## config.mk

```make
export PLATFORM = asap7
export DESIGN_NAME = ppm_encoder
export DESIGN_NICKNAME = d
export VERILOG_FILES = /design/src/rtl/ppm_encoder.sv
export SDC_FILE = /design/constraint.sdc
export NUM_CORES = 1
export LEC_CHECK = 0
export BUFFER_PORTS_ARGS = -buffer_cell BUFx2_ASAP7_75t_R
export CAP_MARGIN = 20
export CORE_MARGIN = 0.75
export CORE_UTILIZATION = 60
export CORNER = BC
export CTS_CLUSTER_SIZE = 24
export DETAILED_ROUTE_END_ITERATION = 10
export GPL_TIMING_DRIVEN = 0
export HOLD_SLACK_MARGIN = 12.0
export PLACE_DENSITY_LB_ADDON = 0.12
export SETUP_SLACK_MARGIN = 50.0
export SLEW_MARGIN = 20
export SYNTH_ARGS = -nofsm -noshare
export SYNTH_HDL_FRONTEND = slang
export SYNTH_SLANG_ARGS = --single-unit
export TNS_END_PERCENT = 100
```

## constraint.sdc

```tcl
# times in ps, capacitances in fF
create_clock -name clk -period 692 [get_ports clk]
set_input_delay 138.4 -clock clk [delete_from_list [all_inputs] [get_ports clk]]
set_output_delay 138.4 -clock clk [all_outputs]
set_load 2 [all_outputs]
```

## src/rtl/ppm_encoder.sv

```systemverilog
// ppm_encoder: multi-channel PPM pulse-train generator.
// Each frame has NUM_CH slots followed by a final marker and sync gap.
// Every slot starts with a marker pulse that is P cycles wide.
// Slot lengths come from channel values captured at frame cycle 0.
// All outputs are registered, and timing is exact in clock cycles.
module ppm_encoder #(
  parameter int NUM_CH     = 4,
  parameter int CLK_PER_US = 50,
  parameter int PULSE_US   = 300,
  parameter int BASE_US    = 1000,
  parameter int MAX_VAL    = 1000,
  parameter int FRAME_US   = 20000
) (
  input  logic                 clk,
  input  logic                 RST,
  input  logic                 en,
  input  logic [12*NUM_CH-1:0] ch,
  output logic                 ppm,
  output logic                 frame_start,
  output logic [2:0]           chan_idx
);

  localparam int     P     = PULSE_US * CLK_PER_US;
  localparam int     F     = FRAME_US * CLK_PER_US;
  localparam longint WORST = longint'(NUM_CH) * longint'(BASE_US + MAX_VAL) * longint'(CLK_PER_US)
                             + longint'(P);
  // Counter width covers the whole frame, so slot arithmetic never wraps.
  localparam int     CW    = $clog2(F + 1);

  // Reject parameter sets whose longest possible pulse train does not fit in a frame.
  generate
    if (longint'(F) <= WORST) begin : g_bad_frame
      $error("ppm_encoder: FRAME_US too short for NUM_CH slots at MAX_VAL plus final marker");
    end
    if (NUM_CH < 1 || NUM_CH > 7) begin : g_bad_num_ch
      $error("ppm_encoder: NUM_CH must be in 1..7");
    end
  endgenerate

  typedef enum logic [1:0] {IDLE, SLOT, SYNC} state_t;

  state_t        state_reg;
  logic [CW-1:0] fc_reg;        // frame cycle, 0..F-1
  logic [CW-1:0] ic_reg;        // cycles elapsed inside current slot / sync phase
  logic [2:0]    k_reg;         // current slot index, NUM_CH during sync
  logic [CW-1:0] slen_reg [8];  // shadowed slot lengths in cycles
  logic [CW-1:0] slen_new [8];  // slot lengths computed from live channel inputs

  logic slot_end;
  logic frame_end;

  // Clamp each live channel value and convert it to a slot length in cycles.
  // Unused entries stay at zero, so k_reg can index the array without a range guard.
  generate
    for (genvar gi = 0; gi < 8; gi++) begin : g_slen
      if (gi < NUM_CH) begin : g_used
        logic [11:0] v;
        logic [11:0] v_clamped;
        assign v         = ch[12*gi +: 12];
        assign v_clamped = (v > 12'(MAX_VAL)) ? 12'(MAX_VAL) : v;
        assign slen_new[gi] = CW'(BASE_US * CLK_PER_US) + CW'(v_clamped) * CW'(CLK_PER_US);
      end else begin : g_unused
        assign slen_new[gi] = '0;
      end
    end
  endgenerate

  assign slot_end  = (ic_reg == slen_reg[k_reg] - CW'(1));
  assign frame_end = (fc_reg == CW'(F - 1));

  // Frame sequencer: computes next-cycle state and registers all outputs together.
  always_ff @(posedge clk) begin
    if (RST) begin
      state_reg   <= IDLE;
      fc_reg      <= '0;
      ic_reg      <= '0;
      k_reg       <= '0;
      ppm         <= 1'b0;
      frame_start <= 1'b0;
      chan_idx    <= '0;
      for (int i = 0; i < 8; i++) slen_reg[i] <= '0;
    end else begin
      frame_start <= 1'b0;
      if (state_reg == IDLE || frame_end) begin
        // Frame boundary: this is the only place where en is sampled.
        fc_reg   <= '0;
        ic_reg   <= '0;
        k_reg    <= '0;
        chan_idx <= '0;
        if (en) begin
          state_reg   <= SLOT;
          ppm         <= 1'b1;
          frame_start <= 1'b1;
          for (int i = 0; i < 8; i++) slen_reg[i] <= slen_new[i];
        end else begin
          state_reg <= IDLE;
          ppm       <= 1'b0;
        end
      end else if (state_reg == SLOT && slot_end) begin
        // Slot boundary: move to the next slot and start its marker on the next cycle.
        fc_reg   <= fc_reg + CW'(1);
        ic_reg   <= '0;
        ppm      <= 1'b1;
        k_reg    <= k_reg + 3'd1;
        chan_idx <= k_reg + 3'd1;
        if (k_reg == 3'(NUM_CH - 1)) state_reg <= SYNC;
      end else begin
        fc_reg <= fc_reg + CW'(1);
        ic_reg <= ic_reg + CW'(1);
        ppm    <= (ic_reg < CW'(P - 1));
      end
    end
  end

endmodule

```

Word-level counts from Yosys, hierarchy flattened
Memories as Yosys holds them, arrays and structs flattened. A register that Yosys moved wholly into a read port is not among the register bits.
Cells that the tools add are included.
- bits in registers: 47
- memory bits (writable): 152
- bits of input ports: 51
- output and inout port bits: 5
- logic and storage cells: 70
- memories kept: 1
- memory list (name ; words ; bits a word ; rd ports ; clocked after Yosys merged registers in ; write ports ; RTL line ; source):
    slen_reg ; 8 ; 19 ; 1 ; 1 ; 8 ; 46 ; logic [CW-1:0] slen_reg [8];
- $add $sub $neg: 8
- $mul: 4
- $lt $le $gt $ge: 5
- equality and inequality tests: 4
- multiplexer cells: 26
- bitwise operators: 8
- reduce and logical (&&, ||, !) cells: 8
- operator list (cell ; count):
    $mux 19 ; 8
    $add 16x18->19 const A ; 4
    $mul 12x5->17 const B ; 4
    $gt 12x10->1 const B ; 4
    $mux 12 ; 4
    $add 20x1->20 const B ; 2
    $eq 20x20->1 ; 1
    $eq 20x20->1 const B ; 1
    $lt 20x14->1 const B ; 1
    $sub 20x1->20 const B ; 1
    $mux 1 ; 9
    $or 1x1->1 ; 8
    $mux 2 ; 3
    $mux 3 ; 2
    $reduce_bool 2->1 ; 2
    $add 3x1->3 const B ; 1
    $eq 3x2->1 const B ; 1
    $reduce_or 3->1 ; 1
    $eq 2x1->1 const B ; 1
    $logic_not 2->1 ; 1
    $reduce_and 2->1 ; 1
    $reduce_or 2->1 ; 1
    $logic_and 1x1->1 ; 1
    $logic_or 1x1->1 ; 1

Depth between registers and ports, before layout
Gate-level depths: netlist of run 1.
- depth in word-level cells: 6
- gate-level depth with buffers: 23
- gate-level depth less buffers: 21

Worst setup path before layout of run 1
OpenSTA, ideal clock, no wires.
- kind: input -> register
- from: input ch[28]
- to: memory slen_reg[2][15] (netlist bit)
- library setup time: 15.3 ps
- data arrival time: 605.0 ps
- required time: 676.7 ps
- path slack: 71.7 ps
- stages: 22
- path buffers: 2
- cell sequence: BUFx2 > INVx1 > AND5x1 > AOI21x1 > BUFx2 > AND2x2 > AND3x1 > FAx1 > INVx1 > FAx1 > FAx1 > INVx1 > MAJx2 > MAJx2 > XOR2x2 > XNOR2x2 > INVx1 > OR4x1 > OR2x2 > NAND2x1 > XNOR2x2 > AO22x1
- RTL lines (item ; RTL line ; source):
    from (decl) ; 17 ; input logic [12*NUM_CH-1:0] ch,
    to (decl) ; 46 ;

==> results of run 1 <==
final timing paths:
kind / start / end / slack, ps / cells after the start
worst min-delay path: slen_reg[2][9] / slen_reg[2][9] / 36 / 1
worst max register to register: flop / ic_reg[19] / 255 / 14
worst min register to register: slen_reg[2][9] / slen_reg[2][9] / 36 / 1
worst max-delay path: ch[28] / slen_reg[2][15] / 91 / 23
cells in the mapped netlist, types with 11 or more instances:
cell | n | area (µm²)
OR4x1 | 22 | 2.25
OR2x2 | 48 | 4.20
XOR2x2 | 29 | 4.65
AOI21x1 | 19 | 2.22
OR5x1 | 11 | 1.28
OAI21x1 | 32 | 3.73
AO32x1 | 12 | 1.40
MAJx2 | 22 | 2.89
XNOR2x2 | 91 | 14.6
AND2x2 | 37 | 3.24
OR3x1 | 74 | 6.47
OA21x2 | 43 | 4.39
OA211x2 | 76 | 8.86
NAND2x1 | 122 | 10.7
INVx1 | 132 | 5.77
AO21x1 | 87 | 7.61
DFFHQNx1 | 114 | 33.2
BUFx2 | 68 | 4.96
AND4x1 | 20 | 2.04
FAx1 | 23 | 4.69
AOI211x1 | 16 | 2.80
AND3x1 | 88 | 7.70
NOR2x1 | 35 | 3.06
kinds of logic (layout without fill, tap and decap cells):
kind of cell               Yosys count  count (layout)  synth area share, %
xor gates and xnor gates           121             121                 12.5
buffers and inverters              207             276                 7.40
and+or+nand+nor                    490             490                 29.0
AOI/OAI and AO/OA                  330             330                 25.0
adders and majority gates           45              45                 4.86
DFF                                114             114                 21.3
layout make-up:
| class | count | share of cell area [%] |
|---|---|---|
| well taps | 118 | 2.05 |
| clock inverters | 3 | 0.165 |
| clock buffers | 29 | 3.39 |
| repair buffers | 37 | 1.60 |
| multi-input cells | 986 | 66.1 |
| flip-flops and latches | 114 | 19.8 |
| inverters | 132 | 3.44 |
| plain buffers | 75 | 3.44 |
per-stage QoR:
| stage | hold slack [ps] | worst slack (ps) |
|---|---|---|
| floorplan | 34.4 | 71.7 |
| global placement | 35.4 | 33.5 |
| detailed placement | 35.7 | 31.9 |
| CTS | 35.9 | 93.4 |
| global route | 36.8 | 68.5 |
| finish | 36.0 | 90.7 |
routing by layer:
metal  vias up  global-route usage [%]  routed length, µm
M1        4641                       -                  -
M2        6281                    29.5               1230
M3         533                    24.3               1470
M4          48                    1.98                220
M5           2                    2.14                 49
M6           0                       0                  1
M7           -                       0                  0
power by group through the flow:
stage / Sequential [mW] / Clock, mW / Combinational [mW]
2_1_floorplan: 0.296 / 0 / 0.368
3_3_place_gp: 0.298 / 0 / 0.404
3_5_place_dp: 0.298 / 0 / 0.406
4_1_cts: 0.291 / 0.341 / 0.407
5_1_grt: 0.291 / 0.350 / 0.425
6_report: 0.291 / 0.341 / 0.408
critical path, cell delays in order:
cell and delay [ps]:
BUFx2 12, BUFx2 23, INVx1 20, AND5x1 33, AOI21x1 18, BUFx2 30, AND2x2 23, AND3x1 18
FAx1 44, INVx1 15, FAx1 26, FAx1 30, INVx1 11, MAJx2 21, MAJx2 22, XOR2x2 25
XNOR2x2 20, INVx1 10, OR4x1 32, OR2x2 21, NAND2x1 12, XNOR2x2 25, AO22x1 18
==> impl_results.md, run 1 <==
* Switch share at 30.1%
* Status: completed
* Clock network fraction of total power at 32.8%
* Number of I/O pins at 56
* Unrepaired setup endpoints after global routing: no
* Synth Warn # at 1
* Post-synthesis cell area at 156 µm²
* DR vias at 11500
* VDD IR max at 4.14 mV
* Syn avg cell area at 0.119 µm²
* Final Cycle Share at 86.9%
* Ratio of cells with drive above 1 in the final layout at 37.7%
* First-pass GRT wire length at 4870 µm
* Final Cell Area at 168 µm²
* Initial drt markers at 282
* Syn Nets at 1381
* Total CTS buffers at 17
* GR Util All Layers at 11.9%
* Largest net degree at the start of global routing at 17
* Post-route ant nets at 0
* Total gr overflow at 0
* Critical path endpoint category: flop
* Die X at 17.6 µm
* Final worst path period need at 601 ps
* Initial Util at 60.8%
* CTS tree: built
* Clk_skew at 7.00 ps
* Postcts setup bufs at 0
* Startpoint types: primary input
* Die Area at 311 µm²
* Combinational share of power at 39.2%
* CP Data Required Time at 745 ps
* Area occupied by multi-input gates at 111 µm²
* Hold_buf cts at 0
* Clock transition at the registers of the reported paths at 11 ps
* Area delta synth->final at 7.77%
* Commonest non-fill, non-tap cells in the layout: 132 x INVx1, 122 x NAND2x1, 114 x DFFHQNx1, 109 x BUFx2, 91 x XNOR2x2
* Tightest Pin Transition at 111 ps
* WL/cell at 1.98 µm
* Post-cts resize count at 0
* Share of power burned in registers at 28.0%
* Final setup fails at 0
* Int Pwr at 726 µW
* Fin. Hold Viols at 0
* Normalized max-slew margin at 65.4%
* Finished Core Util at 65.6%
* Reg area at 33.2 µm²
* Worst Hold Class: flop to flop
* Synth Instances at 1307
* Number of global-route vias before repair at 10400
* Worst EP arrival at 654 ps
* Post-synthesis sequential area ratio at 21.3%
* Placed cell area at 162 µm²
* Max-cap viol count at 0
* DIE HEIGHT at 17.6 µm
* Slew Limit Fails at 0
* Post-synth ARST share at 0%
* Via density at 7.70
* Max FFs per register at 64
* H-tree level count at 4
* Pre-antenna DRT Iters at 4
* Routability cong. at 0.555
* Fillers at 1471
* ANT cells at 0
* Synth Register Bits at 114
* Synth cell types at 42
* Most common cell after layout, fill and taps aside: INVx1
* TritonCTS Sinks at 114
* Setup TNS at 0 ps
* Total power at 1.04 mW
* Site Rows at 59
* IO buf count at 37
* Core Area at 256 µm²
* Fmax at 1660 MHz
* NetSw at 313 µW
* Worst setup path class: primary input to flop
* Clock latency at the later pin of the worst-skew pair at 64 ps
* Non-filler cells, final at 1494
* Leakage power at 115 nW
* Power Density at 6180 nW/µm²
* Root Buffer: BUFx4
* CTS Buffer Depth at 2
* Total Routed Length at 2960 µm
* Post-synth top flop: DFFHQNx1
* DP Wirelength at 2390 µm
* Worst-path fanout max at 10
* # DRC at 0
* Layout Nets at 1437
* Placed insts at 1462
Power figures use the tool's default switching activity.
==> run 2: changes to the inputs <==
--- a/config.mk
+++ b/config.mk
@@ -7,8 +7,10 @@
 export LEC_CHECK = 0
 export BUFFER_PORTS_ARGS = -buffer_cell BUFx2_ASAP7_75t_R
 export CAP_MARGIN = 20
+export CELL_PAD_IN_SITES_DETAIL_PLACEMENT = 1
+export CELL_PAD_IN_SITES_GLOBAL_PLACEMENT = 2
 export CORE_MARGIN = 0.75
-export CORE_UTILIZATION = 60
+export CORE_UTILIZATION = 41
 export CORNER = BC
 export CTS_CLUSTER_SIZE = 24
 export DETAILED_ROUTE_END_ITERATION = 10
==> run 2 against run 1 <==
Routed wire length up 17%. Via count about the same. Worst setup slack worse by 0.79 ps.
==> impl_results.md, run 2 (synthesis gave the netlist of run 1 again) <==
* Fmax at 1660 MHz
* GR Util All Layers at 9.68%
* NetSw at 335 µW
* Area occupied by multi-input gates at 111 µm²
* Worst Hold Class: flop to flop
* IO buf count at 37
* Clock transition at the registers of the reported paths at 11 ps
* Postcts setup bufs at 0
* TritonCTS Sinks at 114
* Initial Util at 41.2%
* Number of global-route vias before repair at 10800
* Pre-antenna DRT Iters at 3
* H-tree level count at 4
* Worst EP arrival at 655 ps
* Final worst slack at 89.9 ps
* Most common cell after layout, fill and taps aside: INVx1
* Slowest CP cell: FAx1
* Core Area at 379 µm²
* Crit-path leading delay family: adder cells
* ANT cells at 0
* DIE HEIGHT at 21.0 µm
* CP Buf/Inv Count at 7
* Root Buffer: BUFx4
* Largest net degree at the start of global routing at 17
* Area delta synth->final at 7.67%
* Die X at 21.0 µm
* Total power at 987 µW
* Site Rows at 72
* Via density at 7.56
* CP Data Required Time at 745 ps
* Hold-critical path depth at 1
* Fillers at 2572
* Combinational share of power at 41.7%
* Int Pwr at 652 µW
* Max FFs per register at 64
* DR vias at 11500
* Unrepaired setup endpoints after global routing: no
* Slowest stage delay, CP at 43 ps
* CTS tree: built
* Total Routed Length at 3480 µm
* Hold_buf cts at 0
* Switch share at 34.0%
* Slew Limit Fails at 0
* Layout Nets at 1437
* First-pass GRT wire length at 5510 µm
* Crit-path cells: BUFx2, BUFx2, INVx1, AND5x1, AOI21x1, BUFx2, AND2x2, AND3x1, FAx1, INVx1, FAx1, FAx1, INVx1, MAJx2, MAJx2, XOR2x2, XNOR2x2, INVx1, OR4x1, OR2x2, NAND2x1, XNOR2x2, AO22x1
* Total gr overflow at 0
* CP dominant cell by count: INVx1
* Number of I/O pins at 56
* Commonest non-fill, non-tap cells in the layout: 132 x INVx1, 122 x NAND2x1, 114 x DFFHQNx1, 105 x BUFx2, 91 x XNOR2x2
* Reg area at 33.2 µm²
* Final setup fails at 0
* Leakage power at 114 nW
* Number of cells on the critical path at 23
* Tightest Pin Transition at 110 ps
* Clk_skew at 4.39 ps
* Status: completed
* CTS Buffer Depth at 2
* Post-route ant nets at 0
* Final worst path period need at 602 ps
* Routability cong. at 0.575
* Power Density at 5880 nW/µm²
* DP Wirelength at 2820 µm
* VDD IR max at 2.37 mV
* Fin. Hold Viols at 0
* Worst setup path class: primary input to flop
* Ratio of cells with drive above 1 in the final layout at 37.7%
* Critical path endpoint category: flop
* Max-cap viol count at 0
* Worst slack, placed at 26.6 ps
* Worst-path fanout max at 10
* Post-cts resize count at 0
* Die Area at 441 µm²
* Total CTS buffers at 17
* Final Cycle Share at 87.0%
* Startpoint types: primary input
* Normalized max-slew margin at 65.6%
* Initial drt markers at 264
* Finished Core Util at 44.3%
* Setup TNS at 0 ps
* Worst-case reg-to-reg path depth at 14
* WL/cell at 2.29 µm
* # DRC at 0
* Share of power burned in registers at 29.4%
* Clock latency at the later pin of the worst-skew pair at 62 ps
* Clock network fraction of total power at 28.9%
## run 2: cell count changes in the layout (fill, tap and decap cells not counted)
cell          previous run  this run
BUFx24                   2         0
INVx3                    1         5
INVx5                    2         3
BUFx12                   4         0
INVx6                    0         4
CKINVDCx5p33             0         1
BUFx2                  109       105
## run 2: layer usage
| metal | GRT usage [%] | part of all wire [%] | vias up | routed length [µm] |
|---|---|---|---|---|
| M7 | 0 | 0 | - | 0 |
| M6 | 0 | 0 | 0 | 0 |
| M5 | 1.33 | 1.1 | 0 | 37 |
| M4 | 1.23 | 3.9 | 51 | 137 |
| M3 | 19.6 | 49 | 323 | 1700 |
| M2 | 24.7 | 46 | 6483 | 1600 |
| M1 | - | - | 4641 | - |
## run 2: power groups by stage
stage / clock, mW / combinational (mW) / sequential, mW
after floorplan: 0 / 0.368 / 0.296
after global placement: 0 / 0.412 / 0.298
after detailed placement: 0 / 0.413 / 0.298
after CTS: 0.288 / 0.414 / 0.291
after global routing: 0.296 / 0.432 / 0.291
final: 0.285 / 0.411 / 0.291
## run 2: through the flow
stage	instances	hold WS, ps	instance area, µm²
after global routing	1520	37.4	168
after CTS	1520	36.3	168
after global placement	1488	35.4	163
after detailed placement	1488	36.1	163
after floorplan	1307	34.4	156
final	1520	36.2	168
## run 2: cell type report
| type | count | share of cell area (%) |
|---|---|---|
| Buffer | 75 | 3.44 |
| Clock buffer | 19 | 2.14 |
| Clock inverter | 13 | 0.868 |
| Inverter | 132 | 3.44 |
| Multi-Input combinational cell | 986 | 66.2 |
| Sequential cell | 114 | 19.8 |
| Tap cell | 144 | 2.50 |
| Timing Repair Buffer | 37 | 1.61 |
## run 2: final timing paths
kind	slack (ps)	start	end
worst max-delay path	90	ch[28]	slen_reg[2][15]
worst min-delay path	36	slen_reg[2][9]	slen_reg[2][9]
worst max register to register	254	flop	ic_reg[19]
worst min register to register	36	slen_reg[2][9]	slen_reg[2][9]
## run 2: worst reg2reg max path: stages (launching register included)
cell	delay, ps
DFFHQNx1	54
INVx1	26
OA211x2	41
OR4x2	43
OA31x2	25
OR4x1	34
BUFx4f	22
OR5x1	33
AND3x1	15
OR5x1	32
OR5x1	33
BUFx3	20
AND2x4	22
BUFx6f	17
AND2x4	18
==> run 3: changes to the inputs <==
--- a/config.mk
+++ b/config.mk
@@ -16,7 +16,7 @@
 export DETAILED_ROUTE_END_ITERATION = 10
 export GPL_TIMING_DRIVEN = 0
 export HOLD_SLACK_MARGIN = 12.0
-export PLACE_DENSITY_LB_ADDON = 0.12
+export PLACE_DENSITY_LB_ADDON = 0.1
 export SETUP_SLACK_MARGIN = 50.0
 export SLEW_MARGIN = 20
 export SYNTH_ARGS = -nofsm -noshare
==> run 3 against run 2 <==
Routed wire length rose by 1.7%. Sequential power about the same. Clock skew grew 0.56 ps. Die area unchanged. Cell area rose by 0.26%. Register-to-register slack got worse by 4 ps. Critical path depth did not move. Clock power up 5%. Hold slack improved by 0.51 ps.
==> impl_results.md, run 3 (synthesis gave the netlist of run 1 again) <==
* Status: completed
* Worst setup path class: primary input to flop
* Leakage power at 114 nW
* Clk_skew at 4.95 ps
* Max-cap viol count at 0
* H-tree level count at 4
* Slowest stage delay, CP at 45 ps
* Area delta synth->final at 7.95%
* Finished Core Util at 44.4%
* Area occupied by multi-input gates at 111 µm²
* Pre-antenna DRT Iters at 4
* TritonCTS Sinks at 114
* CTS Buffer Depth at 2
* Post-route ant nets at 0
* IO buf count at 37
* VDD IR max at 2.11 mV
* Initial Util at 41.2%
* Ratio of cells with drive above 1 in the final layout at 37.7%
* CP dominant cell by count: INVx1
* Layout Nets at 1437
* Slew Limit Fails at 0
* Total power at 1.00 mW
* Initial drt markers at 248
* Placed cell area at 163 µm²
* Slowest CP cell: FAx1
* Total CTS buffers at 17
* Total gr overflow at 0
* # DRC at 0
* CP Buf/Inv Count at 7
* Clock transition at the registers of the reported paths at 11 ps
* Clock latency at the later pin of the worst-skew pair at 63 ps
* Worst setup path endpoint: slen_reg[2][15]
* Worst-path fanout max at 10
* DP Wirelength at 2840 µm
* Unrepaired setup endpoints after global routing: no
* Power Density at 5940 nW/µm²
* Final worst slack at 84.9 ps
* Normalized max-slew margin at 65.3%
* Fmax at 1650 MHz
* Worst-case reg-to-reg path depth at 14
* Post-cts resize count at 0
* Die X at 21.0 µm
* Number of global-route vias before repair at 11000
* Startpoint types: primary input
* Crit-path cells: BUFx2, BUFx2, INVx1, AND5x1, AOI21x1, BUFx2, AND2x2, AND3x1, FAx1, INVx1, FAx1, FAx1, INVx1, MAJx2, MAJx2, XOR2x2, XNOR2x2, INVx1, OR4x1, OR2x2, NAND2x1, XNOR2x2, AO22x1
* First-pass GRT wire length at 5560 µm
* Most common cell after layout, fill and taps aside: INVx1
* Site Rows at 72
* Postcts setup bufs at 0
* WL/cell at 2.33 µm
* Crit-path leading delay family: adder cells
* Number of I/O pins at 56
* Worst Hold Class: flop to flop
* Tightest Pin Transition at 111 ps
* Final worst path period need at 607 ps
* Critical path endpoint category: flop
* ANT cells at 0
* Number of cells on the critical path at 23
* Setup TNS at 0 ps
* Final Cycle Share at 87.7%
* GR Util All Layers at 9.78%
* Final Cell Area at 168 µm²
* Total Routed Length at 3540 µm
* R2R setup slack at 250 ps
* Worst slack, placed at 22.8 ps
* Max FFs per register at 64
* Commonest non-fill, non-tap cells in the layout: 132 x INVx1, 122 x NAND2x1, 114 x DFFHQNx1, 106 x BUFx2, 91 x XNOR2x2
* Via density at 7.74
* Root Buffer: BUFx4
* Reg area at 33.2 µm²
* Routability cong. at 0.567
* CTS tree: built
* R2R Path End: ic_reg[19]
* Largest net degree at the start of global routing at 17
* DR vias at 11800
* Fin. Hold Viols at 0
* Core Area at 379 µm²
* Fillers at 2513
* Crit path from: ch[28]
* Die Area at 441 µm²
* Hold_buf cts at 0
* Worst EP arrival at 661 ps
* CP Data Required Time at 746 ps
* Final setup fails at 0
* DIE HEIGHT at 21.0 µm
-- run 3: changes by cell type in the layout (fill, tap and decap cells not counted), sizes merged --
| cell | before | now |
|---|---|---|
| CKINVDC | 1 | 2 |
| INV | 144 | 143 |
-- run 3: through the flow --
stage | std cells | hold WS, ps
6_report | 1520 | 36.7
5_1_grt | 1520 | 37.4
4_1_cts | 1520 | 36.2
3_5_place_dp | 1488 | 35.8
3_3_place_gp | 1488 | 35.4
2_1_floorplan | 1307 | 34.4
-- run 3: cell type report --
| class | instances | share of cell area [%] |
|---|---|---|
| multi-input cells | 986 | 66.0 |
| flip-flops and latches | 114 | 19.7 |
| plain buffers | 75 | 3.43 |
| inverters | 132 | 3.43 |
| well taps | 144 | 2.49 |
| clock buffers | 19 | 2.30 |
| repair buffers | 37 | 1.60 |
| clock inverters | 13 | 0.961 |
-- run 3: worst min-delay path by stage --
stage | startpoint | endpoint | cells past startpoint
finish | slen_reg[2][9] | slen_reg[2][9] | 1
global route | slen_reg[2][9] | slen_reg[2][9] | 1
global placement | slen_reg[2][9] | slen_reg[2][9] | 1
floorplan | slen_reg[2][9] | slen_reg[2][9] | 1
detailed placement | slen_reg[2][9] | slen_reg[2][9] | 1
CTS | slen_reg[2][9] | slen_reg[2][9] | 1
-- run 3: worst reg2reg max path, stage by stage (launching register included) --
cell and delay [ps]:
DFFHQNx1 53, INVx1 27, OA211x2 41, OR4x2 43, OA31x2 25, OR4x1 34
BUFx4f 22, OR5x1 34, AND3x1 15, OR5x1 32, OR5x1 33, BUFx3 20
AND2x4 21, BUFx6f 17, AND2x4 18
-- run 3: power by group --
part           switching (mW)  internal, mW  total, mW
clock                   0.128         0.170      0.298
sequential             0.0131         0.278      0.291
combinational           0.194         0.217      0.411
-- run 3: per-layer routing --
metal	vias to the layer above	wire length, µm	track usage [%]
M7	-	0	0
M4	60	135	1.30
M1	4641	-	-
M5	0	52	1.50
M2	6720	1610	24.4
M3	341	1740	20.1
M6	0	0	0
